**src/rtl/dmem_responder.sv**
```systemverilog
// Word-organised data-memory responder with a programmable wait-state count.
// One request is accepted at a time; ack, err, busy and rdata come straight from flops.
module dmem_responder #(
  parameter int DEPTH_WORDS = 64,
  parameter int WAIT_CYCLES = 2
) (
  input  logic        i_clk,
  input  logic        i_rst_n,
  input  logic        i_req,
  input  logic        i_we,
  input  logic [31:0] i_addr,
  input  logic [31:0] i_wdata,
  output logic [31:0] o_rdata,
  output logic        o_ack,
  output logic        o_err,
  output logic        o_busy
);

  localparam int AW = (DEPTH_WORDS > 1) ? $clog2(DEPTH_WORDS) : 1;
  localparam int CW = (WAIT_CYCLES > 1) ? $clog2(WAIT_CYCLES) : 1;
  localparam logic [CW-1:0] CNT_LOAD = (WAIT_CYCLES > 0) ? CW'(WAIT_CYCLES - 1) : '0;

  // state | meaning
  // IDLE  | waiting for req; WAIT | counting wait states; RESP | ack cycle
  localparam logic [1:0] S_IDLE = 2'd0;
  localparam logic [1:0] S_WAIT = 2'd1;
  localparam logic [1:0] S_RESP = 2'd2;

  logic [1:0]    r_state;
  logic [CW-1:0] r_cnt;
  logic          r_we;
  logic [31:0]   r_addr;
  logic [31:0]   r_wdata;
  logic [31:0]   r_rdata;
  logic          r_ack;
  logic          r_err;
  logic          r_busy;
  logic [31:0]   r_mem [DEPTH_WORDS];

  logic [1:0]    w_next_state;
  logic          w_capture;
  logic          w_enter_resp;
  logic          w_we_eff;
  logic [31:0]   w_addr_eff;
  logic [31:0]   w_wdata_eff;
  logic [29:0]   w_idx;
  logic [AW-1:0] w_mem_idx;
  logic          w_err;
  logic          w_mem_we;

  // With zero wait states RESP is entered on the capture edge itself, so the
  // access must be decoded from the live inputs while still in IDLE.
  always_comb begin
    w_capture   = (r_state == S_IDLE) && i_req;
    w_we_eff    = (r_state == S_IDLE) ? i_we    : r_we;
    w_addr_eff  = (r_state == S_IDLE) ? i_addr  : r_addr;
    w_wdata_eff = (r_state == S_IDLE) ? i_wdata : r_wdata;
    w_idx       = w_addr_eff[31:2];
    w_mem_idx   = w_idx[AW-1:0];
    w_err       = (w_addr_eff[1:0] != 2'b00) || (w_idx >= 30'(DEPTH_WORDS));
    w_enter_resp = (w_capture && (WAIT_CYCLES == 0)) ||
                   ((r_state == S_WAIT) && (r_cnt == '0));
    w_mem_we    = w_enter_resp && w_we_eff && !w_err && i_rst_n;
  end

  always_comb begin
    w_next_state = r_state;
    case (r_state)
      S_IDLE: begin
        if (i_req) w_next_state = (WAIT_CYCLES == 0) ? S_RESP : S_WAIT;
      end
      S_WAIT: begin
        if (r_cnt == '0) w_next_state = S_RESP;
      end
      S_RESP:  w_next_state = S_IDLE;
      default: w_next_state = S_IDLE;
    endcase
  end

  always_ff @(posedge i_clk or negedge i_rst_n) begin
    if (!i_rst_n) begin
      r_state <= S_IDLE;
      r_cnt   <= '0;
      r_we    <= 1'b0;
      r_addr  <= '0;
      r_wdata <= '0;
      r_rdata <= '0;
      r_ack   <= 1'b0;
      r_err   <= 1'b0;
      r_busy  <= 1'b0;
    end else begin
      r_state <= w_next_state;
      if (w_capture) begin
        r_we    <= i_we;
        r_addr  <= i_addr;
        r_wdata <= i_wdata;
        r_cnt   <= CNT_LOAD;
      end else if ((r_state == S_WAIT) && (r_cnt != '0)) begin
        r_cnt <= r_cnt - 1'b1;
      end
      r_ack  <= w_enter_resp;
      r_err  <= w_enter_resp && w_err;
      r_busy <= (w_next_state != S_IDLE);
      if (w_enter_resp && (w_err || !w_we_eff)) begin
        r_rdata <= w_err ? 32'h0 : r_mem[w_mem_idx];
      end
    end
  end

  // RAM array is deliberately left without reset.
  always_ff @(posedge i_clk) begin
    if (w_mem_we) r_mem[w_mem_idx] <= w_wdata_eff;
  end

  assign o_rdata = r_rdata;
  assign o_ack   = r_ack;
  assign o_err   = r_err;
  assign o_busy  = r_busy;

endmodule
```
**config.mk**
```make
export PLATFORM = asap7
export DESIGN_NAME = dmem_responder
export DESIGN_NICKNAME = d
export VERILOG_FILES = /design/src/rtl/dmem_responder.sv
export SDC_FILE = /design/constraint.sdc
export NUM_CORES = 2
export LEC_CHECK = 0
export BUFFER_PORTS_ARGS = -buffer_cell BUFx2_ASAP7_75t_R
export CORE_UTILIZATION = 50
export CORNER = TC
export DETAILED_ROUTE_END_ITERATION = 10
export PLACE_DENSITY = 0.78
export SYNTH_ARGS = -nofsm -noshare
export SYNTH_HDL_FRONTEND = slang
export SYNTH_SLANG_ARGS = --single-unit
```
**constraint.sdc**
```tcl
# times in ps, capacitances in fF
create_clock -name i_clk -period 394 [get_ports i_clk]
set_input_delay 78.8 -clock i_clk [delete_from_list [all_inputs] [get_ports i_clk]]
set_output_delay 78.8 -clock i_clk [all_outputs]
set_load 5 [all_outputs]
```
==> results.md <==
- Num CTS Buffers: between 100 and 150
- Hold Vio Cnt, Final: 0
- CP startpoint kind: register
- Endpoints failing setup: around 2100
- M4 wire len: roughly 8900 um
- Leakage: ~1900 nW
- Syn Std Cell Area: about 1400 um2
- PwrDens: between 10000 and 15000 nW/um2
- Clock root cell: BUFx16f
- Share of power burned in registers: between 20% and 30%
- Max Cap Viol: 0
- Setup total negative slack: -119174 ps
- Synth area leaders: DFFHQNx1 42%, OA21x2 16%, NAND2x1 13%
- Final Net Count: about 11000
- H-Tree Depth: 3
- #FFs+latches synth: around 2200
- Switching power: approximately 8.3 mW
- Largest vdd supply drop: slightly above 8000 uV
- Post-synth top flop: DFFHQNx1
- Maximum clock frequency: 2100 MHz
- Ant diodes: 0
- Tmin final: between 400 and 500 ps
- Rel. slew slack: a little under half
- Die Span X: 55.0 um
- Worst hold slack: about 21 ps
- First-pass GRT wire length: about 59000 um
- Routed wire per std cell: approximately 3.7 um
- Total track usage: 15.8%
- Routed vias: roughly 110k
- Vias in the first global route: approximately 91000
- Largest net degree at the start of global routing: 64
- CP arrival: approximately 570 ps
- Int Power: around 15 mW
- Post-Layout Cell Count: between 10000 and 15000
- Status: complete, but fails checks
- Setup crit end kind: register
- Synth async-reset ratio: between 4 and 5%
- Switching Fraction: a little over a third
- Fraction of layout cells with a size suffix above 1: 44.3%
- Clk slew on worst S/H paths: between 15 and 20 ps
- Tcrit/Tclk final: 121%
- M3 WL: roughly 20000 um
- DRC: 0
- Chip height: around 55 um
- Final estimated routing congestion in global placement: around 0.65
- # IOs: 103
- Post-synth top area share: 42.4%
- Post-route setup slack: -82.5 ps
- Pins Over Slew Limit: 0
- Drt pass-1 iters: 5
- Post-synth top area cell: DFFHQNx1
- Gate power share: between 40% and 50%
- CORE AREA: around 2800 um2
- Tot Pwr: roughly 23 mW
- CTS tree: done
- Area Growth Syn to Fin: 13.4%
- Worst Path Max Fanout: 8
- Clk sinks: 2150
- Final ANT Viol Nets: 0
- Post-DP HPWL: between 20000 and 30000 um
- M2 Wirelength: about 13000 um
- Warnings from Yosys: 1
- Clock share of power: approximately a quarter
- Die footprint: about 3000 um2
- Placed cell count: approximately 11000
- RSZ-0062 raised after global routing: true
- Failing checks: setup timing
- Grt ovf: 0
- Hold Crit Class: in2reg
- Filler Cell Count: around 12000
- Row count: a little under 200
- Setup Skew: approximately 17 ps
- Clk Latency, worst-skew pair: 115 ps
- DRT iter0 DRCs: around 2700
- WL final: 43100 um
- Mapped Cells: 10100
- Starting density of the core: around half
- Crit Path Class: reg2reg
- Vias/cell: around 9.3
- Mean Syn Cell Area: between 0.1 and 0.15 um2
- Netlist cell types: 35
- PortBufs: slightly above 100
- CTS Buffer Depth: 3
- Worst-margin pin slew: roughly 170 ps
- Sequential share of the synthesized area: a little under half
- Req. time, crit path: 483 ps
## kinds of logic after synthesis
group,Yosys count,synth area share (%)
and+or+nand+nor,2952,18.9
AOI/OAI and AO/OA,3931,29.2
other,1,0.00311
buffers and inverters,1081,6.69
DFF,2150,45.2
## power by group through the flow
stage          clock network (mW)  logic (mW)  registers [mW]
3_5_place_dp                    0        9.72            6.84
4_1_cts                      5.47        10.3            6.63
3_3_place_gp                    0        9.69            6.83
5_1_grt                      5.64        10.8            6.62
2_1_floorplan                   0        6.65            6.83
6_report                     5.52        10.7            6.62
## worst max-delay path, stage by stage (launching register included)
cell and delay (ps):
DFFASRHQNx1 59, BUFx6f 24, NAND2x2 16, OR4x1 39
OR4x1 46, AOI211x1 35, BUFx6f 31, AND4x2 45
BUFx6f 30, NAND2x2 21, BUFx6f 30, BUFx12f 21
NAND2x2 13, OA21x2 22
## path summary, 6_finish.rpt
path                                          from                       to  slack (ps)  cells past startpoint
setup reg to reg                   o_ack$_DFF_PN0_   r_mem[55][8]$_DFFE_PP_         -83                     13
setup / recovery                   o_ack$_DFF_PN0_   r_mem[55][8]$_DFFE_PP_         -83                     13
hold reg to reg            o_rdata[27]$_DFFE_PN0P_  o_rdata[27]$_DFFE_PN0P_          56                      1
hold / removal                         i_wdata[15]  r_wdata[15]$_DFFE_PN0P_          21                      4
min in group asynchronous                  i_rst_n   r_addr[20]$_DFFE_PN0P_          28                      5
max in group asynchronous                  i_rst_n  r_wdata[11]$_DFFE_PN0P_         239                      6
## per-stage QoR
step / area, um2 / utilization [%] / setup slack (ps)
after floorplan: 1410 / - / -29.8
after global placement: 1470 / 52.5 / -97.7
after detailed placement: 1470 / 52.5 / -98.0
after CTS: 1570 / 56.0 / -63.3
after global routing: 1600 / 56.9 / -79.7
final: 1600 / 56.9 / -82.5
## flip-flops by register name, indices dropped and copies added, names as in the netlist
signal   count
r_wdata     32
r_cnt        1
r_mem     2048
o_ack        1
o_busy       1
o_rdata     32
r_we         1
r_addr      32
r_state      1
o_err        1
## per-layer routing
layer  vias to the layer above  global-route usage [%]
M6                           2                       0
M4                         916                    8.24
M1                       36300                       -
M2                       59000                    35.8
M5                          56                    2.19
M3                       10800                    31.4
M7                           -                       0
## synth_stat cells (28+ instances only)
| cell type | n |
|---|---|
| NAND2x1 | 2056 |
| OAI22x1 | 35 |
| BUFx2 | 759 |
| NOR2x1 | 98 |
| AND2x2 | 72 |
| OR2x2 | 100 |
| OA211x2 | 127 |
| BUFx3 | 81 |
| INVx1 | 43 |
| DFFHQNx1 | 2048 |
| AO221x1 | 69 |
| AND3x1 | 279 |
| AND4x1 | 226 |
| AO31x2 | 28 |
| AO21x1 | 1191 |
| OA22x2 | 259 |
| OA222x2 | 61 |
| OA21x2 | 2147 |
| BUFx6f | 169 |
| DFFASRHQNx1 | 102 |
| NAND2x2 | 72 |
## area by class of cell
| cell class | count | area [um2] | area share [%] |
|---|---|---|---|
| timing repair buffer | 1600 | 191 | 12.0 |
| multi-input combinational | 6884 | 686 | 43.0 |
| clock buffer | 162 | 55.5 | 3.48 |
| tie | 102 | 4.46 | 0.280 |
| tap | 590 | 17.2 | 1.08 |
| clock inverter | 39 | 3.95 | 0.248 |
| sequential | 2150 | 636 | 39.9 |
| inverter | 43 | 1.90 | 0.119 |
## placed cells by master (no fill, tap or decap), types with 52 or more instances in the layout
master | Yosys | layout
AND4x1 | 226 | 200
OR2x2 | 100 | 100
AO221x1 | 69 | 69
BUFx4f | 16 | 58
BUFx3 | 81 | 628
NOR2x1 | 98 | 98
AO21x1 | 1191 | 1139
BUFx2 | 759 | 283
BUFx12f | 12 | 121
TIEHIx1 | 1 | 102
OA222x2 | 61 | 61
AND2x2 | 72 | 66
BUFx6f | 169 | 498
BUFx24 | 0 | 108
OA21x2 | 2147 | 2147
AND3x1 | 279 | 276
DFFASRHQNx1 | 102 | 102
OA211x2 | 127 | 127
DFFHQNx1 | 2048 | 2048
NAND2x1 | 2056 | 1957
OA22x2 | 259 | 259
AO21x2 | 0 | 52
NAND2x2 | 72 | 172
## repair_timing
| action | in CTS | in global routing |
|---|---|---|
| hold buffers | 164 | 0 |
| hold endpoints to repair | 88 | 0 |
| setup buffers | 64 | 49 |
| gates cloned | 42 | 54 |
| pin swaps | 94 | 77 |
| setup endpoints to repair | 2080 | 2080 |
| resized for setup | 339 | 255 |
(Power assumes the default switching activity.)
